File: src/rtl/clock_24_hour_structural_pkg.sv
// Shared constants for the BCD time-of-day counter: digit field layout,
// per-digit wrap limits and the cleared time value.
package clock_24_hour_structural_pkg;

  localparam int DIGIT_W = 4;
  localparam int TIME_W  = 6 * DIGIT_W;

  typedef logic [DIGIT_W-1:0] bcd_digit_t;

  // Bit offsets of each digit inside the packed HH:MM:SS word
  localparam int SEC_O  = 0;
  localparam int SEC_T  = 4;
  localparam int MIN_O  = 8;
  localparam int MIN_T  = 12;
  localparam int HOUR_O = 16;
  localparam int HOUR_T = 20;

  localparam bcd_digit_t SEC_O_MAX  = 4'd9;
  localparam bcd_digit_t SEC_T_MAX  = 4'd5;
  localparam bcd_digit_t MIN_O_MAX  = 4'd9;
  localparam bcd_digit_t MIN_T_MAX  = 4'd5;
  localparam bcd_digit_t HOUR_O_MAX = 4'd9;
  localparam bcd_digit_t HOUR_T_MAX = 4'd2;

  // Last hour of the day is 23; anything at or past it rolls to 00
  localparam bcd_digit_t HOUR_WRAP_T = 4'd2;
  localparam bcd_digit_t HOUR_WRAP_O = 4'd3;

  localparam logic [TIME_W-1:0] TIME_RESET  = 24'h000000;
  localparam bcd_digit_t        DIGIT_RESET = TIME_RESET[DIGIT_W-1:0];

endpackage

File: src/rtl/clock_24_hour_structural_digit.sv
// One BCD digit: synchronous clear, parallel load, and increment that wraps
// to zero once the digit is at or above MAX, raising carry in that cycle.
module bcd_digit_counter
  import clock_24_hour_structural_pkg::*;
#(
  parameter bcd_digit_t MAX = 4'd9
) (
  input  logic               clk,
  input  logic               rst_n,
  input  logic               load,
  input  logic [DIGIT_W-1:0] load_val,
  input  logic               inc,
  output logic [DIGIT_W-1:0] q,
  output logic               carry
);

  bcd_digit_t q_q;
  bcd_digit_t q_d;
  logic       at_max;

  // ">=" so that out-of-range loaded digits snap back to zero
  assign at_max = (q_q >= MAX);
  assign carry  = inc && at_max;
  assign q      = q_q;

  always_comb begin
    q_d = q_q;
    if (load) begin
      q_d = load_val;
    end else if (inc) begin
      q_d = at_max ? DIGIT_RESET : q_q + 4'd1;
    end
  end

  always_ff @(posedge clk) begin
    if (!rst_n) begin
      q_q <= DIGIT_RESET;
    end else begin
      q_q <= q_d;
    end
  end

endmodule

File: src/rtl/clock_24_hour_structural.sv
// 24-hour HH:MM:SS counter built from a ripple chain of BCD digit counters;
// the hour pair gets an extra override that folds 23 (and above) back to 00.
module clock_24_hour_structural
  import clock_24_hour_structural_pkg::*;
(
  input  logic              CLK,
  input  logic              Reset_time,
  input  logic              Set_time,
  input  logic [TIME_W-1:0] Time_in,
  output logic [TIME_W-1:0] Time_out
);

  bcd_digit_t sec_o_q, sec_t_q, min_o_q, min_t_q, hour_o_q, hour_t_q;
  logic       sec_o_c, sec_t_c, min_o_c, min_t_c, hour_o_c, hour_t_c;
  logic       hour_override;
  logic       hour_wrap;
  logic       hour_load;
  bcd_digit_t hour_o_load_val;
  bcd_digit_t hour_t_load_val;

  bcd_digit_counter #(.MAX(SEC_O_MAX)) u_sec_o (
    .clk(CLK), .rst_n(Reset_time), .load(Set_time),
    .load_val(Time_in[SEC_O +: DIGIT_W]), .inc(1'b1),
    .q(sec_o_q), .carry(sec_o_c)
  );

  bcd_digit_counter #(.MAX(SEC_T_MAX)) u_sec_t (
    .clk(CLK), .rst_n(Reset_time), .load(Set_time),
    .load_val(Time_in[SEC_T +: DIGIT_W]), .inc(sec_o_c),
    .q(sec_t_q), .carry(sec_t_c)
  );

  bcd_digit_counter #(.MAX(MIN_O_MAX)) u_min_o (
    .clk(CLK), .rst_n(Reset_time), .load(Set_time),
    .load_val(Time_in[MIN_O +: DIGIT_W]), .inc(sec_t_c),
    .q(min_o_q), .carry(min_o_c)
  );

  bcd_digit_counter #(.MAX(MIN_T_MAX)) u_min_t (
    .clk(CLK), .rst_n(Reset_time), .load(Set_time),
    .load_val(Time_in[MIN_T +: DIGIT_W]), .inc(min_o_c),
    .q(min_t_q), .carry(min_t_c)
  );

  // Tens carry already covers x9 at tens>=2; the override catches 23..28 and 3x
  assign hour_override = min_t_c &&
                         ((hour_t_q > HOUR_WRAP_T) ||
                          ((hour_t_q == HOUR_WRAP_T) && (hour_o_q >= HOUR_WRAP_O)));
  assign hour_wrap       = hour_override || hour_t_c;
  assign hour_load       = Set_time || hour_wrap;
  assign hour_o_load_val = Set_time ? Time_in[HOUR_O +: DIGIT_W] : DIGIT_RESET;
  assign hour_t_load_val = Set_time ? Time_in[HOUR_T +: DIGIT_W] : DIGIT_RESET;

  bcd_digit_counter #(.MAX(HOUR_O_MAX)) u_hour_o (
    .clk(CLK), .rst_n(Reset_time), .load(hour_load),
    .load_val(hour_o_load_val), .inc(min_t_c),
    .q(hour_o_q), .carry(hour_o_c)
  );

  bcd_digit_counter #(.MAX(HOUR_T_MAX)) u_hour_t (
    .clk(CLK), .rst_n(Reset_time), .load(hour_load),
    .load_val(hour_t_load_val), .inc(hour_o_c),
    .q(hour_t_q), .carry(hour_t_c)
  );

  assign Time_out[SEC_O  +: DIGIT_W] = sec_o_q;
  assign Time_out[SEC_T  +: DIGIT_W] = sec_t_q;
  assign Time_out[MIN_O  +: DIGIT_W] = min_o_q;
  assign Time_out[MIN_T  +: DIGIT_W] = min_t_q;
  assign Time_out[HOUR_O +: DIGIT_W] = hour_o_q;
  assign Time_out[HOUR_T +: DIGIT_W] = hour_t_q;

endmodule

File: config.mk
export PLATFORM = asap7
export DESIGN_NAME = clock_24_hour_structural
export DESIGN_NICKNAME = d
export VERILOG_FILES = /design/src/rtl/clock_24_hour_structural_pkg.sv /design/src/rtl/clock_24_hour_structural_digit.sv /design/src/rtl/clock_24_hour_structural.sv
export SDC_FILE = /design/constraint.sdc
export NUM_CORES = 1
export LEC_CHECK = 0
export ABC_AREA = 1
export BUFFER_PORTS_ARGS = -buffer_cell BUFx2_ASAP7_75t_R
export CAP_MARGIN = 20
export CORE_UTILIZATION = 51
export CORNER = TC
export DETAILED_ROUTE_END_ITERATION = 8
export GPL_ROUTABILITY_DRIVEN = 1
export PLACE_DENSITY = 0.76
export SKIP_CTS_REPAIR_TIMING = 1
export SLEW_MARGIN = 10
export SYNTH_ARGS = -nofsm -noshare
export SYNTH_HDL_FRONTEND = slang
export SYNTH_SLANG_ARGS = --single-unit
File: constraint.sdc
# times in ps, capacitances in fF
create_clock -name CLK -period 250 [get_ports CLK]
set_input_delay 37.5 -clock CLK [delete_from_list [all_inputs] [get_ports CLK]]
set_output_delay 37.5 -clock CLK [all_outputs]
set_load 5 [all_outputs]
==> summary.txt, run 1 <==
Hold path
  – Hold WC Path Type: in2reg

Drt
  – WL per Instance: 1.43 um
  – ANT nets after route: 0
  – Routed wire length: 439 um
  – Initial drt markers: 14
  – DRT Pass-1 Iters: 2
  – Via count: 1847
  – DRC viols: 0
  – Routed vias/inst: 6.04

STA
  – Final hold vios: 1
  – Slew Viols, Final: 0
  – Peak Freq: 4.14 GHz
  – Fin crit period: 241 ps
  – Max_slew headroom: 65.1%
  – WHS: -0.123 ps
  – Final setup skew: 5.68 ps
  – Endpoints failing setup: 0
  – RSZ-0062 raised after global routing: false
  – Fin crit share: 96.5%
  – TNS Setup: 0 ps
  – Worst slew pin tran: 112 ps

GRT
  – Busiest layer in global routing: M2
  – M2 usage: 16.8%
  – M4 GRT Util: 2.39%
  – Vias in the first global route: 1825
  – M3 Usage GRT: 13.7%
  – Largest net degree at the start of global routing: 23
  – First-pass GRT wire length: 763 um
  – Total grt overflow: 0
  – All-Layer GR Usage: 7.43%

Worst setup path
  – CP top delay family: compound AO/OA/AOI/OAI gates
  – Max incr delay on CP: 74 ps
  – Critical Path End Type: flip-flop
  – Slowest cell on crit path: DFFHQNx1
  – Crit-path max FO: 8
  – Setup crit start kind: flip-flop
  – Crit Path Class: reg2reg
  – WP data arrival: 276 ps
  – CP cell instances: NAND2x1 > OAI21x1 > OAI21x1 > NAND2x1 > AO21x1 > AOI21x1
  – Worst path bufs/invs: 0
  – Crit path required time: 285 ps

Placement
  – Placed cells: 301
  – IO Port Bufs: 50
  – Dpl cell area: 29.0 sq um
  – HPWL after DPL: 369 um
  – Final GP Congestion: 0.510

CTS
  – Reg clk slew, reported paths: 45 ps
  – TritonCTS clock tree: built
  – Clock root cell: BUFx2
  – H-Tree Depth: 1
  – CTS Buf Count: 3
  – CTS sink count: 24
  – Worst-Skew Late Latency: 51 ps
  – Maximum root-to-sink buffer count: 2

Synthesis
  – Post-Syn Instances: 200
  – Top_reg_cell synth: DFFHQNx1
  – Syn. warnings: 1
  – Synth Area per Inst: 0.119 sq um
  – Async SR Flop Fraction: 0%
  – Mapped cell area: 23.8 sq um
  – Syn nets: 227
  – Synthesized flop and latch total: 24
  – Sequential-to-total area share from yosys stat: 29.5%
  – Post-synthesis cell type count: 24

Power
  – Reg power frac: 44.9%
  – VDD IR max: 2580 uV
  – Combinational share of power: 37.6%
  – Pwr dens: 9880 nW/um^2
  – P_leak: 23.6 nW
  – Switching portion of total power: 38.2%
  – Clock power share: 17.6%
  – Psw: 0.000111 W
  – Total power: 0.000290 W
  – Internal power: 0.000179 W

Cells and area
  – Number of nets in the layout: 286
  – Non-filler instance count after layout: 306
  – Final instance area: 29.4 sq um
  – Area grow syn2layout: 23.8%
  – # diodes: 0
  – Share of layout cells above drive strength 1: 39.5%
  – Most frequent cells in the layout: BUFx2 (54), AOI21x1 (33), NAND2x1 (28), DFFHQNx1 (24), INVx1 (20)
  – Commonest non-fill, non-tap cell in the layout: BUFx2

Die
  – Core Rows: 24
  – Chip Width: 8.82 um
  – Die area: 77.9 sq um
  – Die H: 8.82 um
  – Initial core utilization: 54.3%
  – IO Count: 51
  – Core area: 43.7 sq um

Run status
  – Status: finished, violations left
  – Failing checks: negative hold slack

Run
  – Max-cap viol count: 0
==> final timing paths <==
check / depth (start not counted) / slack [ps] / start / to
max: 6 / 9 / u_sec_o.q[0] / u_min_t.q[2]
min: 3 / -0.1 / Time_in[23] / u_hour_t.q[3]
max reg2reg: 6 / 9 / u_sec_o.q[0] / u_min_t.q[2]
min reg2reg: 3 / 71 / u_hour_t.q[3] / u_hour_t.q[3]
==> cells by family (layout without fill, tap and decap cells) <==
kind of cell,after synthesis,in the layout,share of synthesized area (%)
compound gates,68,68,32.4
xor+xnor,1,1,0.675
buf+inv,37,95,9.09
flops,24,24,29.5
simple gates,70,70,28.4
==> metrics by stage <==
stage | hold slack [ps] | worst slack (ps) | util (%)
floorplan | 43.9 | 10.9 | -
global placement | 62.4 | 8.84 | 66.4
detailed placement | 62.7 | 9.96 | 66.4
CTS | -0.0507 | 10.5 | 67.0
global route | 0.0964 | 0.0677 | 67.2
finish | -0.123 | 8.66 | 67.2
==> tightest hold or removal path, delay by kind of cell <==
kind                   cells  cell delay [ps]
and+or+nand+nor            1               10
buffers and inverters      1               15
AOI/OAI and AO/OA          1                9
==> layout make-up <==
| class | count | area [sq um] |
|---|---|---|
| flip-flops and latches | 24 | 7.00 |
| multi-input cells | 139 | 14.6 |
| inverters | 29 | 1.43 |
| fillers | 264 | 14.3 |
| clock buffers | 3 | 0.219 |
| repair buffers | 62 | 4.68 |
| clock inverters | 1 | 0.0729 |
| well taps | 48 | 1.40 |
==> cells in the mapped netlist, types with 4 or more instances <==
master     n  area share (%)
AOI21x1   33              16
NAND2x1   28              10
DFFHQNx1  24              29
INVx1     20             3.7
AND2x2    13             4.8
NOR2x1    13             4.8
OAI21x1   11             5.4
AO21x1    10             3.7
INVx2      8             2.0
BUFx2      6             1.8
OA21x2     6             2.6
OR4x1      4             1.7
==> per-layer routing <==
metal	wire length, um	share of wire, %
M2	174	40
M3	192	44
M4	43	9.8
M5	28	6.4
M6	0	0
M7	0	0
==> power by group through the flow <==
stage	registers (W)	logic [W]	clock network [W]
final	0.000130	0.000109	0.0000510
after global routing	0.000131	0.000114	0.0000539
after CTS	0.000130	0.000110	0.0000512
after detailed placement	0.000135	0.000109	0
after global placement	0.000135	0.000109	0
after floorplan	0.000135	0.0000844	0
==> sequential cells by signal, indices dropped and copies added, names as in the netlist <==
signal	flops
u_hour_o.q	4
u_hour_t.q	4
u_min_o.q	4
u_min_t.q	4
u_sec_o.q	4
u_sec_t.q	4
Power figures use the tool's default switching activity.
==> inputs of run 2 (changes only) <==
--- a/config.mk
+++ b/config.mk
@@ -8,11 +8,12 @@
 export ABC_AREA = 1
 export BUFFER_PORTS_ARGS = -buffer_cell BUFx2_ASAP7_75t_R
 export CAP_MARGIN = 20
+export CORE_MARGIN = 2
 export CORE_UTILIZATION = 51
 export CORNER = TC
 export DETAILED_ROUTE_END_ITERATION = 8
 export GPL_ROUTABILITY_DRIVEN = 1
-export PLACE_DENSITY = 0.76
+export PLACE_DENSITY = 0.78
 export SKIP_CTS_REPAIR_TIMING = 1
 export SLEW_MARGIN = 10
 export SYNTH_ARGS = -nofsm -noshare
==> constraint.sdc (replaced) <==
# times in ps, capacitances in fF
create_clock -name CLK -period 250 [get_ports CLK]
set_input_delay 50 -clock CLK [delete_from_list [all_inputs] [get_ports CLK]]
set_output_delay 50 -clock CLK [all_outputs]
set_load 5 [all_outputs]
==> run 2 against run 1 <==
The run now ends clean. Worst setup slack better by 0.98 ps. Fmax is 0.41% higher. Sequential power hardly changed. Wire length is 11% higher. Cell area is 0.79% higher. Sequential share of layout area is 0.19 points lower. Clock skew is 1.5 ps lower. Via count is 0.65% higher. Critical path type is now reg2out. Highest routed layer unchanged.
==> summary.txt, run 2 (synthesized netlist as in run 1, its figures left out) <==
Run status
  – Status: completed

CTS
  – CTS Buf Count: 3 (unchanged)
  – H-Tree Depth: 1 (unchanged)
  – Maximum root-to-sink buffer count: 2 (unchanged)
  – Worst-Skew Late Latency: 48 ps (-3 ps)
  – CTS sink count: 24 (unchanged)
  – Clock root cell: BUFx2
  – Reg clk slew, reported paths: 39 ps (-7 ps)
  – TritonCTS clock tree: built

Worst setup path
  – Slack of the worst reg-to-reg path: 10 ps (+2 ps)
  – Crit Path Class: reg2out
  – Worst path bufs/invs: 3 (+3)
  – Slowest cell on crit path: DFFHQNx1
  – Max incr delay on CP: 71 ps (-3 ps)
  – Crit path required time: 200 ps (-85 ps)
  – Critical Path End Type: output pin
  – CP top delay family: buffers and inverters
  – Crit-path max FO: 4 (-4)
  – WP data arrival: 190 ps (-86 ps)
  – CP cell instances: BUFx3 > INVx1 > BUFx2
  – Setup crit start kind: flip-flop
  – Reg-to-reg startpoint: u_sec_o.q[1]
  – Reg-to-reg endpoint: u_hour_o.q[2]
  – R2R cell count: 6 (unchanged)

Placement
  – Dpl cell area: 29.2 sq um (+0.50%)
  – HPWL after DPL: 426 um (+15%)
  – IO Port Bufs: 50 (unchanged)
  – Final GP Congestion: 0.537 (+5.3%)
  – Setup WS pre-CTS: -1.33 ps (-11.3 ps)
  – Placed cells: 302 (+0.33%)

Power
  – Combinational share of power: 38.9% (+1.3 points)
  – Pwr dens: 9670 nW/um^2 (-2.1%)
  – Clock power share: 15.6% (-2.0 points)
  – Reg power frac: 45.5% (+0.6 points)
  – Psw: 0.000107 W (-3.5%)
  – Internal power: 0.000179 W (about the same)
  – P_leak: 24.1 nW (+2.0%)
  – Switching portion of total power: 37.4% (-0.83 points)
  – VDD IR max: 2970 uV (+15%)

STA
  – Max_slew headroom: 65.1% (about the same)
  – Fin crit share: 96.1% (-0.39 points)
  – Slew Viols, Final: 0 (unchanged)
  – Peak Freq: 4.16 GHz (+0.41%)
  – TNS Setup: 0 ps (unchanged)
  – Endpoints failing setup: 0 (unchanged)
  – Fin crit period: 240 ps (-0.983 ps)
  – Final setup skew: 4.15 ps (-1.53 ps)
  – Final hold vios: 0 (-1)
  – Setup ws final: 9.64 ps (+0.983 ps)
  – RSZ-0062 raised after global routing: false
  – Worst slew pin tran: 112 ps (-0.0823 ps)

Drt
  – M2 wire length: 178 um (+2.3%)
  – DRC viols: 0 (unchanged)
  – ANT nets after route: 0 (unchanged)
  – Initial drt markers: 29 (+15)
  – Routed vias/inst: 6.06 (+0.32%)
  – Routed wl M4: 64 um (+49%)
  – DRT Pass-1 Iters: 4 (+2)
  – M3 wire len: 214 um (+11%)
  – Via count: 1859 (+0.65%)
  – WL per Instance: 1.59 um (+11%)
  – Routed wire length: 487 um (+11%)

Cells and area
  – # diodes: 0 (unchanged)
  – Area grow syn2layout: 24.7%
  – Commonest non-fill, non-tap cell in the layout: BUFx2
  – Number of nets in the layout: 288 (+0.70%)
  – Most frequent cells in the layout: BUFx2 (53), AOI21x1 (33), NAND2x1 (27), DFFHQNx1 (24), INVx1 (20)
  – Final instance area: 29.6 sq um (+0.79%)
  – Share of layout cells above drive strength 1: 40.2% (+0.62 points)
  – Non-filler instance count after layout: 307 (+0.33%)

Die
  – Die H: 10.8 um (+23%)
  – Chip Width: 10.8 um (+23%)
  – Core Rows: 24 (unchanged)
  – Die area: 117 sq um (+50%)
  – Initial core utilization: 54.3% (unchanged)
  – Core area: 43.7 sq um (unchanged)
  – IO Count: 51 (unchanged)

GRT
  – M2 usage: 11.5% (-5.3 points)
  – All-Layer GR Usage: 5.35% (-2.1 points)
  – Largest net degree at the start of global routing: 13 (-43%)
  – M4 GRT Util: 2.92% (+0.52 points)
  – First-pass GRT wire length: 817 um (+7.1%)
  – M3 Usage GRT: 9.71% (-4.0 points)
  – Total grt overflow: 0 (unchanged)
  – Busiest layer in global routing: M2
  – Vias in the first global route: 1807 (-0.99%)

Hold path
  – WHS Endpoint: u_min_t.q[3]
  – Hold Startpoint: Time_in[15]
  – Worst hold stages: 3 (unchanged)
  – Hold WC Path Type: in2reg

Run
  – Max-cap viol count: 0 (unchanged)
run 2: worst min-delay path, cell delays in order:
cell and delay (ps):
BUFx2 16, AOI22x1 10, NOR2x1 9
run 2: power by group through the flow:
stage,combinational [W],clock [W],sequential (W)
floorplan,0.0000844,0,0.000135
global placement,0.000110,0,0.000135
detailed placement,0.000111,0,0.000135
CTS,0.000111,0.0000453,0.000130
global route,0.000118,0.0000485,0.000131
finish,0.000111,0.0000448,0.000130
run 2: worst max-delay path by stage:
stage | slack, ps | start | cells past startpoint | endpoint
global route | 0.8 | u_sec_o.q[1] | 6 | u_hour_o.q[2]
detailed placement | -1 | Set_time | 9 | u_hour_o.q[2]
global placement | -0.1 | Set_time | 9 | u_hour_o.q[2]
floorplan | 11 | u_sec_o.q[2] | 6 | u_min_t.q[2]
CTS | 3 | u_hour_o.q[0] | 3 | Time_out[16]
finish | 10 | u_hour_o.q[0] | 3 | Time_out[16]
run 2: per-stage QoR:
stage | util (%) | hold slack, ps | total power [W]
finish | 67.7 | 15.8 | 0.000287
global route | 67.7 | 14.6 | 0.000297
CTS | 67.2 | 15.9 | 0.000287
detailed placement | 66.7 | 70.5 | 0.000246
global placement | 66.7 | 69.9 | 0.000245
floorplan | - | 56.4 | 0.000219
run 2: cell type report:
type	count	area, sq um
multi-input cells	139	14.7
fillers	282	14.1
flip-flops and latches	24	7.00
repair buffers	64	4.93
inverters	29	1.43
well taps	48	1.40
clock buffers	3	0.219
run 2: layer usage:
metal	vias up	part of all wire (%)
M3	90	44
M6	0	0
M5	0	6.0
M4	26	13
M1	772	-
M2	971	37
M7	-	0
